===== src/rtl/board_mem_arbiter_pkg.sv =====
// Shared constants for the Tetrix board RAM arbiter: board geometry, FSM encodings, owner codes.
// Optional build macro BOARD_ARB_RR_EN selects round-robin arbitration in board_arb_prio.
package board_mem_arbiter_pkg;

    localparam int BOARD_ROWS = 20;
    localparam int BOARD_COLS = 10;

    localparam logic [1:0] ST_IDLE = 2'd0;
    localparam logic [1:0] ST_ACC  = 2'd1;
    localparam logic [1:0] ST_RESP = 2'd2;

    localparam logic OWN_DISP = 1'b0;
    localparam logic OWN_GAME = 1'b1;

    function automatic logic [3:0] sat_inc4(input logic [3:0] value, input logic [3:0] limit);
        if (value >= limit) begin
            return limit;
        end else begin
            return value + 4'd1;
        end
    endfunction

endpackage


===== src/rtl/board_arb_prio.sv =====
// Winner pick for the board RAM arbiter: display priority with a starvation guard by default,
// or round-robin when BOARD_ARB_RR_EN is defined. pick = 1 means the game engine wins.
module board_arb_prio
    import board_mem_arbiter_pkg::*;
#(
    parameter int MAX_WAIT = 4
) (
    input  logic clk_in,
    input  logic rst,
    input  logic disp_req,
    input  logic game_req,
    input  logic sample,
    output logic pick
);

`ifdef BOARD_ARB_RR_EN
    logic last_r;

    // Round-robin winner: the client not granted last wins a tie
    always_comb begin
        if (disp_req && game_req) begin
            pick = ~last_r;
        end else if (game_req) begin
            pick = OWN_GAME;
        end else begin
            pick = OWN_DISP;
        end
    end

    // Last-owner register; reset favours display on the first tie
    always_ff @(posedge clk_in) begin
        if (rst) begin
            last_r <= OWN_GAME;
        end else if (sample) begin
            last_r <= pick;
        end else begin
            last_r <= last_r;
        end
    end
`else
    localparam logic [3:0] MAX_WAIT_C = 4'(MAX_WAIT);
    logic [3:0] wait_cnt_r;

    // Display wins ties unless the game has already lost MAX_WAIT times in a row
    always_comb begin
        if (game_req && (!disp_req || (wait_cnt_r == MAX_WAIT_C))) begin
            pick = OWN_GAME;
        end else begin
            pick = OWN_DISP;
        end
    end

    // Starvation counter: counts display wins over a pending game request
    always_ff @(posedge clk_in) begin
        if (rst) begin
            wait_cnt_r <= 4'd0;
        end else if (!game_req) begin
            wait_cnt_r <= 4'd0;
        end else if (sample && (pick == OWN_GAME)) begin
            wait_cnt_r <= 4'd0;
        end else if (sample) begin
            wait_cnt_r <= sat_inc4(wait_cnt_r, MAX_WAIT_C);
        end else begin
            wait_cnt_r <= wait_cnt_r;
        end
    end
`endif

endmodule


===== src/rtl/board_mem_arbiter.sv =====
// Two-client arbiter/sequencer for the Tetrix board RAM (display reads, game reads/writes).
// Build macro BOARD_ARB_RR_EN switches arbitration to round-robin (see board_arb_prio).
module board_mem_arbiter
    import board_mem_arbiter_pkg::*;
#(
    parameter int ADDR_W   = $clog2(BOARD_ROWS),
    parameter int DATA_W   = BOARD_COLS,
    parameter int MAX_WAIT = 4
) (
    input  logic              clk_in,
    input  logic              rst,
    input  logic              disp_req,
    input  logic [ADDR_W-1:0] disp_addr,
    output logic              disp_gnt,
    output logic              disp_rvalid,
    output logic [DATA_W-1:0] disp_rdata,
    input  logic              game_req,
    input  logic              game_we,
    input  logic [ADDR_W-1:0] game_addr,
    input  logic [DATA_W-1:0] game_wdata,
    output logic              game_gnt,
    output logic              game_rvalid,
    output logic [DATA_W-1:0] game_rdata,
    output logic              mem_en,
    output logic              mem_we,
    output logic [ADDR_W-1:0] mem_addr,
    output logic [DATA_W-1:0] mem_wdata,
    input  logic [DATA_W-1:0] mem_rdata
);

    logic [1:0]        state_r;
    logic              owner_r;
    logic              sample_s;
    logic              pick_s;
    logic [DATA_W-1:0] disp_hold_r;
    logic [DATA_W-1:0] game_hold_r;

    assign sample_s = (state_r != ST_ACC) && (disp_req || game_req);

    board_arb_prio #(
        .MAX_WAIT (MAX_WAIT)
    ) u_prio (
        .clk_in   (clk_in),
        .rst      (rst),
        .disp_req (disp_req),
        .game_req (game_req),
        .sample   (sample_s),
        .pick     (pick_s)
    );

    // Sequencer FSM plus registered grant, RAM command and read-valid outputs
    always_ff @(posedge clk_in) begin
        if (rst) begin
            state_r     <= ST_IDLE;
            owner_r     <= OWN_DISP;
            disp_gnt    <= 1'b0;
            game_gnt    <= 1'b0;
            disp_rvalid <= 1'b0;
            game_rvalid <= 1'b0;
            mem_en      <= 1'b0;
            mem_we      <= 1'b0;
            mem_addr    <= '0;
            mem_wdata   <= '0;
        end else begin
            disp_gnt    <= 1'b0;
            game_gnt    <= 1'b0;
            disp_rvalid <= 1'b0;
            game_rvalid <= 1'b0;
            mem_en      <= 1'b0;
            case (state_r)
                ST_IDLE, ST_RESP: begin
                    if (sample_s) begin
                        state_r <= ST_ACC;
                        owner_r <= pick_s;
                        mem_en  <= 1'b1;
                        if (pick_s == OWN_GAME) begin
                            game_gnt  <= 1'b1;
                            mem_we    <= game_we;
                            mem_addr  <= game_addr;
                            mem_wdata <= game_wdata;
                        end else begin
                            disp_gnt  <= 1'b1;
                            mem_we    <= 1'b0;
                            mem_addr  <= disp_addr;
                            mem_wdata <= mem_wdata;
                        end
                    end else begin
                        state_r <= ST_IDLE;
                        mem_we  <= 1'b0;
                    end
                end
                ST_ACC: begin
                    // mem_we still carries the access type issued this cycle
                    state_r     <= ST_RESP;
                    mem_we      <= 1'b0;
                    disp_rvalid <= !mem_we && (owner_r == OWN_DISP);
                    game_rvalid <= !mem_we && (owner_r == OWN_GAME);
                end
                default: begin
                    state_r <= ST_IDLE;
                    mem_we  <= 1'b0;
                end
            endcase
        end
    end

    // Per-client copy of the last delivered row so the non-owner's rdata stays stable
    always_ff @(posedge clk_in) begin
        if (rst) begin
            disp_hold_r <= '0;
            game_hold_r <= '0;
        end else begin
            if (disp_rvalid) begin
                disp_hold_r <= mem_rdata;
            end else begin
                disp_hold_r <= disp_hold_r;
            end
            if (game_rvalid) begin
                game_hold_r <= mem_rdata;
            end else begin
                game_hold_r <= game_hold_r;
            end
        end
    end

    // RAM data passes straight through in the response cycle, otherwise the held row
    always_comb begin
        disp_rdata = disp_hold_r;
        game_rdata = game_hold_r;
        if (disp_rvalid) begin
            disp_rdata = mem_rdata;
        end else begin
            disp_rdata = disp_hold_r;
        end
        if (game_rvalid) begin
            game_rdata = mem_rdata;
        end else begin
            game_rdata = game_hold_r;
        end
    end

endmodule


===== config.mk =====
export PLATFORM = asap7
export DESIGN_NAME = board_mem_arbiter
export DESIGN_NICKNAME = d
export VERILOG_FILES = /design/src/rtl/board_mem_arbiter_pkg.sv /design/src/rtl/board_arb_prio.sv /design/src/rtl/board_mem_arbiter.sv
export SDC_FILE = /design/constraint.sdc
export NUM_CORES = 1
export LEC_CHECK = 0
export BUFFER_PORTS_ARGS = -buffer_cell BUFx2_ASAP7_75t_R
export CAP_MARGIN = 10
export CORE_AREA = 0.5 0.5 6.8 10.1
export CORNER = TC
export DETAILED_ROUTE_END_ITERATION = 10
export DIE_AREA = 0 0 7.3 10.6
export GPL_TIMING_DRIVEN = 0
export PLACE_DENSITY_LB_ADDON = 0.05
export SLEW_MARGIN = 10
export SYNTH_ARGS = -nofsm -noshare
export SYNTH_HDL_FRONTEND = slang
export SYNTH_SLANG_ARGS = --single-unit
export TNS_END_PERCENT = 20

===== constraint.sdc =====
# times in ps, capacitances in fF
create_clock -name clk_in -period 260 [get_ports clk_in]
set_input_delay 65 -clock clk_in [delete_from_list [all_inputs] [get_ports clk_in]]
set_output_delay 65 -clock clk_in [all_outputs]
set_load 0.5 [all_outputs]

# Yosys cells after proc, flatten, opt, wreduce, memory -nomap -nowiden
# Index checks and enable logic that the tools add are counted.
# word_totals
register_bits	48
input_bits	35
output_inout_bits	41
elab_cells	53
# op_classes
addsub	1
order_cmp	1
eq_ne	4
n_mux	10
bitwise_logic	6
n_reduce_logical	18
# op_table
operator	n
$mux W10	2
$not A1 Y1	6
$reduce_or A2 Y1	3
$reduce_or A3 Y1	2
$logic_and A1 B1 Y1	5
$mux W1	5
$mux W5	1
$add A4 B1 Y4 const B	1
$eq A4 B3 Y1 const B	1
$ge A4 B3 Y1 const B	1
$mux W4	1
$pmux W2 S2	1
$reduce_or A4 Y1	1
$reduce_and A3 Y1	1
$eq A2 B1 Y1 const B	1
$eq A2 B2 Y1 const B	1
$logic_not A1 Y1	2
$logic_not A2 Y1	1
$logic_or A1 B1 Y1	2
$ne A2 B1 Y1 const B	1
$reduce_and A2 Y1	1

# Depth between registers and ports, before layout
# Gate-level depths: netlist (run 1).
# depth
word_depth	6
depth_mapped	6
ltp_nobuf	4

# By module
# A second synthesis (run 1) with hierarchy kept.
# hier_totals
hier_cells	240
hier_area_um2	30.487
# by_module_without_submodules
mod	n_inst	cells_each	area_each_um2	seq_area_each_um2
board_mem_arbiter	1	216	27.760	12.830
board_arb_prio	1	24	2.726	0.875

# Worst setup path after synthesis (run 1)
# Ideal clock, no wire load.
# synth_path
path_type	reg2reg
startpoint	register u_prio.wait_cnt_r[1]
endpoint	register mem_wdata[3]
setup_time_ps	20.1
arrival_ps	192.5
required_time_ps	239.9
slack_ps	47.4
path_stages_with_launch	7
path_buffers	2
synth_period_minus_slack_ps	212.6
path_cell_list	DFFHQNx1 NAND2x1 OA21x2 BUFx6f NOR2x2 BUFx2 OA211x2
# synth_via
elab_chain_cells	5
# synth_lines
item	line_no	text
start: declaration	board_arb_prio.sv:42	logic [3:0] wait_cnt_r;
start signal: assignment	board_arb_prio.sv:62	wait_cnt_r <= sat_inc4(wait_cnt_r, MAX_WAIT_C);
start signal: assignment	board_arb_prio.sv:64	wait_cnt_r <= wait_cnt_r;
$eq A4 B3 Y1	board_arb_prio.sv:46	if (game_req && (!disp_req || (wait_cnt_r == MAX_WAIT_C))) begin
$logic_or A1 B1 Y1	board_arb_prio.sv:46	
$logic_and A1 B1 Y1	board_arb_prio.sv:46	
$mux W1	board_arb_prio.sv:46	
$reduce_and A3 Y1 (no source line)	n/a	
end signal: assignment	board_mem_arbiter.sv:80	mem_wdata <= game_wdata;
end signal: assignment	board_mem_arbiter.sv:85	mem_wdata <= mem_wdata;
end: declaration	board_mem_arbiter.sv:27	output logic [DATA_W-1:0] mem_wdata,
# Every way passes these cells.
# A chain may end at the register's enable or synchronous reset.

# Worst setup path in the final report (run 1)
# layout_path
startpoint	register disp_rvalid
endpoint	output port disp_rdata[5]
# layout_via
elab_chain_cells	1
# layout_lines
item	line_no	text
start: declaration	board_mem_arbiter.sv:15	output logic disp_rvalid,
start signal: assignment	board_mem_arbiter.sv:96	disp_rvalid <= !mem_we && (owner_r == OWN_DISP);
$mux W10	n/a	
end: declaration	board_mem_arbiter.sv:16	output logic [DATA_W-1:0] disp_rdata,
# Every way passes these cells.

==> flow_summary.ini, run 1 <==
[outcome]
status = finished, violations left
violations = setup timing

[detailed_routing]
m3_length_um = 293
routed_wl_um = 523
top_layer_used = M5
routedWlPerCell_um = 1.40
routed_via_density = 5.69
first_iter_violations = 39
vias = 2121
detail-route-antenna-nets = 0
drcViolationCount = 0
m4WireLength_um = 30
drtPass1Iterations = 4
m2_length_um = 174

[power_and_ir_drop]
leakage_nw = 39.2
p_per_area_mw_per_mm2 = 10600
ir_drop_v = 0.00256

[yosys]
synth_nets = 252
postSynth.asyncResetShare = 0
synth_top_cell_by_area = DFFHQNx1
ys_seq_elements = 47
ys.flop_type = DFFHQNx1
ys_seq_area_frac = 0.473
synth_top_area_share = 0.473
syn_inst = 217
synth_warnings = 1
ys_types = 22
yosysMostFrequentCell = DFFHQNx1
synthTopCellsByArea = DFFHQNx1, OAI21x1, NAND2x1
netlist_area_um2 = 29.0
synth.avg_cell_area_um2 = 0.134
synth_common_cells = DFFHQNx1, INVx1, NAND2x1

[worst_setup_path]
arrival_ps = 209
worst_setup_path_end_kind = output pin
rr_worst_depth = 6
rr_endpoint = mem_wdata[8]
rrSetupSlack_ps = 30
reg2reg_from = u_prio.wait_cnt_r[1]
crit_required_ps = 195
worstPathMaxFanout = 5
crit_type = reg2out
crit_path_start_kind = flop

[cells_and_area]
drive_gt1_frac = 0.568
areaGrowthSynthToFinish_pct = 35.4
fin_cells = 373
nets = 337
n_antenna_cell = 0

[job]
drv_cap = 0

[place]
dp_cells = 361
place_ws_ps = 16.8
portBuffers = 74
dp_hpwl_um = 400
globalplace.congestion = 0.527

[cts]
clock-sinks = 47
cts_tree = done
cts.clk_slew.worst_paths_ps = 43
htree_levels = 2
ctsHoldBuffers = 0
numCtsBuffers = 5
cts_max_path_buffers = 2
clk_latency_ps = 56
root_buffer = BUFx2

[global_routing]
grt_pass1_wl_um = 847
grt.total_usage = 0.0881
grt_pass1_vias = 2068
grt.overflow.total = 0
grt_max_degree = 15

[die]
fp.dieW_um = 7.30
die_area_um2 = 77.4
core_area_um2 = 58.7
start_util = 0.494
top_level_ports = 76
die_h_um = 10.6
rows = 35

[min_path]
hp-start = game_we
hp-class = in2reg
holdPathEnd = mem_we
hold_depth = 2

[timing]
finalHoldViolCount = 0
rsz0062_at_grt = yes
slew_violations = 0
timing.final.ws_setup_ps = -14.1
min_period_over_period = 1.05
tightest_slew_ps = 52.7
fin_crit_ps = 274
setup_viol = 20
max_freq_mhz = 3650
slew_headroom = 0.835
worst_clock_skew_ps = 5.20
[sequential cells by signal, summed over array words and instances, names as in the netlist]
signal             flops
disp_gnt               1
disp_hold_r           10
disp_rvalid            1
game_gnt               1
game_hold_r           10
game_rvalid            1
mem_addr               5
mem_en                 1
mem_wdata             10
mem_we                 1
owner_r                1
state_r                2
u_prio.wait_cnt_r      3
[how the worst max path moves through the flow]
stage / startpoint / cells past startpoint / slack [ps] / endpoint
after CTS: disp_rvalid / 5 / -16 / disp_rdata[2]
after detailed placement: game_req / 6 / 17 / mem_addr[2]
after global routing: game_rvalid / 5 / -24 / game_rdata[4]
after floorplan: u_prio.wait_cnt_r[1] / 6 / 47 / mem_wdata[3]
after global placement: game_req / 6 / 17 / mem_addr[4]
final: disp_rvalid / 5 / -14 / disp_rdata[5]
[final cells by class]
cell class	count	area, um^2
Fill cell	316	19.5
Multi-Input combinational cell	128	13.8
Sequential cell	47	13.7
Timing Repair Buffer	78	6.11
Tap cell	70	2.04
Buffer	13	1.52
Inverter	29	1.33
Clock buffer	7	0.685
Clock inverter	1	0.0729
[kinds of logic after synthesis]
family                 count (synthesis)  share of synthesized area
AOI/OAI and AO/OA                     50                      0.198
buffers and inverters                 42                     0.0881
DFF                                   47                      0.473
and+or+nand+nor                       78                      0.241
[placed cells by master (no fill, tap or decap), types with 6 or more instances in the layout]
cell type,instances
BUFx2,66
DFFHQNx1,47
INVx1,25
AND2x2,23
BUFx3,22
OAI21x1,20
NAND2x2,18
OA211x2,16
OR3x1,10
BUFx6f,6
NAND2x1,6
AND3x1,6
AOI21x1,6
[critical path: stages, from the launching register on]
cell	delay [ps]
DFFHQNx1	61
INVx2	17
BUFx6f	27
NAND2x2	13
OAI21x1	13
BUFx3	19
[power breakdown]
group | total [mW] | switching (mW) | internal, mW
Combinational | 0.0750 | 0.0353 | 0.0396
Sequential | 0.230 | 0.00491 | 0.225
Clock | 0.112 | 0.0681 | 0.0443
Total | 0.417 | 0.108 | 0.309
[routing by layer]
metal  vias to the layer above  GRT usage
M7                           -          0
M6                           0          0
M5                           0     0.0344
M4                          46     0.0248
M3                         111      0.200
M2                        1091      0.166
M1                         873          -
[metrics by stage]
step	area, um^2	power (mW)	utilization	hold slack [ps]	setup TNS, ps
6_report	39.2	0.417	0.668	20.0	-244
5_1_grt	39.2	0.429	0.668	16.5	-441
4_1_cts	38.3	0.417	0.653	18.8	-290
3_5_place_dp	36.4	0.309	0.620	57.7	0
3_3_place_gp	36.4	0.308	0.620	56.1	0
2_1_floorplan	29.0	0.282	-	53.0	0
[repair_timing]
action,CTS,global route
cloned,2,0
setup endpoints to repair,22,22
setup buffers,1,1
resized for setup,31,23
pin swaps,7,11
Note: power is estimated with default switching activity, not from simulation.
==> inputs of run 2 (changes only) <==
--- a/config.mk
+++ b/config.mk
@@ -5,15 +5,14 @@
 export SDC_FILE = /design/constraint.sdc
 export NUM_CORES = 1
 export LEC_CHECK = 0
-export BUFFER_PORTS_ARGS = -buffer_cell BUFx2_ASAP7_75t_R
 export CAP_MARGIN = 10
-export CORE_AREA = 0.5 0.5 6.8 10.1
+export CORE_AREA = 0.5 0.5 6.2 9.2
 export CORNER = TC
 export DETAILED_ROUTE_END_ITERATION = 10
-export DIE_AREA = 0 0 7.3 10.6
+export DIE_AREA = 0 0 6.7 9.7
+export DONT_BUFFER_PORTS = 1
 export GPL_TIMING_DRIVEN = 0
 export PLACE_DENSITY_LB_ADDON = 0.05
-export SLEW_MARGIN = 10
 export SYNTH_ARGS = -nofsm -noshare
 export SYNTH_HDL_FRONTEND = slang
 export SYNTH_SLANG_ARGS = --single-unit
==> flow_summary.ini, run 2 (synthesized netlist as in run 1, its figures left out) <==
[outcome]
status = complete, no violations

[worst_setup_path]
arrival_ps = 191
cpMaxStageDelayCell = DFFHQNx1
worstPathMaxFanout = 10
crit_family = flip-flops
rrSetupSlack_ps = 29
crit_type = reg2out
crit_path_start_kind = flop
worst_setup_path_end_kind = output pin
rr_endpoint = mem_wdata[4]
worst-path-buf-inv = 2
reg2reg_from = u_prio.wait_cnt_r[1]
slowest_delay_ps = 61
crit_required_ps = 195
path_cells = INVx2 > BUFx6f > NAND2x1 > OAI21x1
rr_worst_depth = 6

[global_routing]
grt.overflow.total = 0
grt_pass1_wl_um = 818
grt.total_usage = 0.100
grt_max_degree = 15
grt_pass1_vias = 1852

[job]
drv_cap = 0

[timing]
worst_clock_skew_ps = 5.64
rsz0062_at_grt = yes
min_period_over_period = 0.985
fin_crit_ps = 256
finalHoldViolCount = 0
fin_tns_setup_ps = 0
max_freq_mhz = 3900
tightest_slew_ps = 50.7
slew_violations = 0
whs_ps = 17.6
slew_headroom = 0.842
setup_viol = 0

[cells_and_area]
final_cell_mix = DFFHQNx1, INVx1, NAND2x1, AND2x2, OAI21x1
reg.largest.list = disp_hold_r (10), game_hold_r (10), mem_wdata (10)
fin_cells = 292
areaGrowthSynthToFinish_pct = 11.8
drive_gt1_frac = 0.351
nets = 262
mostFrequentLayoutCell = DFFHQNx1
n_antenna_cell = 0
final_util = 0.667

[cts]
htree_levels = 2
root_buffer = BUFx2
cts_tree = done
clk_latency_ps = 56
numCtsBuffers = 5
cts_max_path_buffers = 2
cts.clk_slew.worst_paths_ps = 41
clock-sinks = 47

[power_and_ir_drop]
pwr-share-clk = 0.325
p_int_mw = 0.316
ir_drop_v = 0.00936
sw_frac_of_total = 0.238
pwr-share-seq = 0.555
combPwrFrac = 0.120
leakage_nw = 29.8
power_switching_mw = 0.0986
power_mw = 0.415
p_per_area_mw_per_mm2 = 12800

[die]
top_level_ports = 76
die_area_um2 = 65.0
start_util = 0.597
core_area_um2 = 48.5
die_h_um = 9.70
rows = 32
fp.dieW_um = 6.70

[place]
dp_hpwl_um = 407
dp_cells = 281
portBuffers = 0
globalplace.congestion = 0.510

[detailed_routing]
vias = 1812
drtPass1Iterations = 3
drcViolationCount = 0
routedWlPerCell_um = 1.77
m2_length_um = 150
m4WireLength_um = 49
routed_wl_um = 517
m3_length_um = 274
first_iter_violations = 37
routed_via_density = 6.21
detail-route-antenna-nets = 0

[min_path]
hold_depth = 2
holdPathEnd = mem_we
hp-start = game_we
hp-class = in2reg
==> run 2: cell type report <==
type	instances	area, um^2
Buffer	13	1.43
Inverter	29	1.33
Sequential cell	47	13.7
Tap cell	64	1.87
Timing Repair Buffer	3	0.306
Fill cell	268	16.1
Multi-Input combinational cell	128	12.8
Clock buffer	8	0.977
==> run 2: power by group through the flow <==
stage | clock (mW) | combinational, mW | sequential (mW)
2_1_floorplan | 0 | 0.0433 | 0.239
3_3_place_gp | 0 | 0.0473 | 0.240
3_5_place_dp | 0 | 0.0486 | 0.240
4_1_cts | 0.136 | 0.0497 | 0.230
5_1_grt | 0.142 | 0.0521 | 0.230
6_report | 0.135 | 0.0496 | 0.230
==> run 2: worst max path at each step <==
stage	startpoint	endpoint	slack (ps)	cells past startpoint
after floorplan	u_prio.wait_cnt_r[1]	mem_wdata[3]	47	6
after global placement	u_prio.wait_cnt_r[1]	mem_wdata[7]	36	6
after detailed placement	u_prio.wait_cnt_r[1]	mem_wdata[4]	32	6
after CTS	disp_rvalid	disp_rdata[3]	0.4	4
after global routing	disp_rvalid	disp_rdata[2]	-4	4
final	disp_rvalid	disp_rdata[3]	4	4
==> run 2: timing repair <==
item / in CTS / in global routing
resized for setup: 9 / 5
gates cloned: 0 / 1
pin swaps: 0 / 0
endpoints found under the hold margin: 1 / 0
endpoints found under the setup margin: 19 / 19
setup buffers: 0 / 1
hold buffers: 1 / 0
==> run 2: metrics by stage <==
step	worst slack (ps)	instance area, um^2
final	3.80	32.4
after global routing	-4.39	32.4
after floorplan	47.4	29.0
after CTS	0.438	32.1
after detailed placement	31.7	30.8
after global placement	36.3	30.8
==> run 2: layer usage <==
layer  global-route usage  vias up  share of wire
M1                      -      723              -
M2                  0.181      921           0.29
M3                  0.213      118           0.53
M4                 0.0429       50          0.095
M5                 0.0487        0          0.079
M6                      0        0              0
M7                      0        -              0
==> inputs of run 3 (changes only) <==
--- a/config.mk
+++ b/config.mk
@@ -5,14 +5,16 @@
 export SDC_FILE = /design/constraint.sdc
 export NUM_CORES = 1
 export LEC_CHECK = 0
+export ABC_AREA = 1
 export CAP_MARGIN = 10
-export CORE_AREA = 0.5 0.5 6.2 9.2
+export CORE_AREA = 0.5 0.5 9 13.4
 export CORNER = TC
 export DETAILED_ROUTE_END_ITERATION = 10
-export DIE_AREA = 0 0 6.7 9.7
+export DIE_AREA = 0 0 9.5 13.9
 export DONT_BUFFER_PORTS = 1
 export GPL_TIMING_DRIVEN = 0
 export PLACE_DENSITY_LB_ADDON = 0.05
+export SLEW_MARGIN = 5
 export SYNTH_ARGS = -nofsm -noshare
 export SYNTH_HDL_FRONTEND = slang
 export SYNTH_SLANG_ARGS = --single-unit
==> flow_summary.ini, run 3 <==
[detailed_routing]
first_iter_violations = 10
drcViolationCount = 0
routed_wl_um = 592
drtPass1Iterations = 2
vias = 1738
top_layer_used = M5
detail-route-antenna-nets = 0
m2_length_um = 218
routedWlPerCell_um = 1.77
m4WireLength_um = 50
routed_via_density = 5.19
m3_length_um = 288

[cts]
cts_max_path_buffers = 2
cts_tree = done
htree_levels = 2
cts.clk_slew.worst_paths_ps = 27
numCtsBuffers = 5
root_buffer = BUFx4
clk_latency_ps = 57
clock-sinks = 47

[yosys]
synth_nets = 263
synth.avg_cell_area_um2 = 0.129
syn_inst = 228
synthTopCellsByArea = DFFHQNx1, NOR2x1, OAI21x1
synth_common_cells = DFFHQNx1, NOR2x1, INVx1
ys_types = 18
ys_seq_area_frac = 0.468
synth_top_cell_by_area = DFFHQNx1
netlist_area_um2 = 29.3
postSynth.asyncResetShare = 0
synth_warnings = 1
synth_top_area_share = 0.468
ys.flop_type = DFFHQNx1
ys_seq_elements = 47

[place]
dp_hpwl_um = 441
place_ws_ps = 15.1
globalplace.congestion = 0.508
dp_cells = 322
portBuffers = 0
dpl_cell_area_um2 = 32.0

[cells_and_area]
final_area_um2 = 33.7
areaGrowthSynthToFinish_pct = 15.0
n_antenna_cell = 0
fin_cells = 335
nets = 275
drive_gt1_frac = 0.224
reg.largest.list = disp_hold_r (10), game_hold_r (10), mem_wdata (10)
mostFrequentLayoutCell = DFFHQNx1
final_util = 0.315
final_cell_mix = DFFHQNx1, NOR2x1, INVx1

[worst_setup_path]
cp-startpoint = game_rvalid
path_cells = INVx2 > BUFx6f > NOR2x1 > AO21x1
worstPathMaxFanout = 5
crit_family = flip-flops
worst_setup_path_end_kind = output pin
crit_required_ps = 195
slowest_delay_ps = 56
worst-path-buf-inv = 2
arrival_ps = 193
crit_type = reg2out
crit_path_start_kind = flop
cpMaxStageDelayCell = DFFHQNx1
reg2reg_from = u_prio.wait_cnt_r[1]

[global_routing]
grt.total_usage = 0.0577
grt_pass1_vias = 1825
grt_pass1_wl_um = 917
grt_max_degree = 14
grt.overflow.total = 0

[timing]
fin_crit_ps = 258
whs_ps = 8.54
min_period_over_period = 0.991
rsz0062_at_grt = yes
slew_violations = 0
slew_headroom = 0.608
tightest_slew_ps = 125
worst_clock_skew_ps = 3.55
finalHoldViolCount = 0
fin_tns_setup_ps = 0
max_freq_mhz = 3880
timing.final.ws_setup_ps = 2.32
setup_viol = 0

[power_and_ir_drop]
power_switching_mw = 0.102
power_mw = 0.406
sw_frac_of_total = 0.251
combPwrFrac = 0.126
pwr-share-clk = 0.308
p_int_mw = 0.304
ir_drop_v = 0.00273
pwr-share-seq = 0.566
leakage_nw = 28.7
p_per_area_mw_per_mm2 = 12000

[die]
die_area_um2 = 132
die_h_um = 13.9
core_area_um2 = 107
start_util = 0.274
rows = 47
fp.dieW_um = 9.50
top_level_ports = 76

[min_path]
hp-start = game_addr[1]
hp-class = in2reg

[job]
drv_cap = 0

[outcome]
status = complete, no violations
[run 3: cell count changes after synthesis, moves of 4 or more]
cell,delta
NOR2x1,+44
AO21x1,+23
NAND2x1,-17
OA211x2,-16
OR2x2,-5
OR4x1,-5
OA21x2,-4
OR3x1,-4
[run 3: cell type report]
class | instances | area (um^2)
plain buffers | 9 | 0.860
clock buffers | 8 | 0.860
fillers | 549 | 73.2
inverters | 29 | 1.31
multi-input cells | 143 | 13.7
flip-flops and latches | 47 | 13.7
well taps | 94 | 2.74
repair buffers | 5 | 0.539
[run 3: layer usage]
layer  global-route usage  up-vias
M7                      0        -
M6                      0        0
M5                 0.0272        0
M4                 0.0243       42
M3                  0.118       98
M2                  0.112      867
M1                      -      731
[run 3: what timing repair did]
item,CTS,global route
cloned,2,0
setup endpoints to repair,20,18
endpoints found under the hold margin,0,1
gates resized for setup,16,1
hold buffers,0,1
setup buffers,2,0
[run 3: worst paths after layout]
kind	to	slack (ps)	cells after the start
worst max register to register	mem_wdata[5]	20	6
worst min register to register	disp_rvalid	53	1
worst max-delay path	game_rdata[6]	2	4
worst min-delay path	mem_addr[1]	9	2
[run 3: cell families after synthesis]
kind of cell,after synthesis,share of synthesized area
and+or+nand+nor,93,0.292
AOI/OAI and AO/OA,50,0.174
DFF,47,0.468
buffers and inverters,38,0.0672
[run 3: power groups by stage]
stage               Clock, mW  Combinational, mW  Sequential, mW
finish                  0.125             0.0512           0.230
global route            0.136             0.0553           0.230
CTS                     0.132             0.0523           0.230
detailed placement          0             0.0501           0.239
global placement            0             0.0502           0.239
floorplan                   0             0.0439           0.238
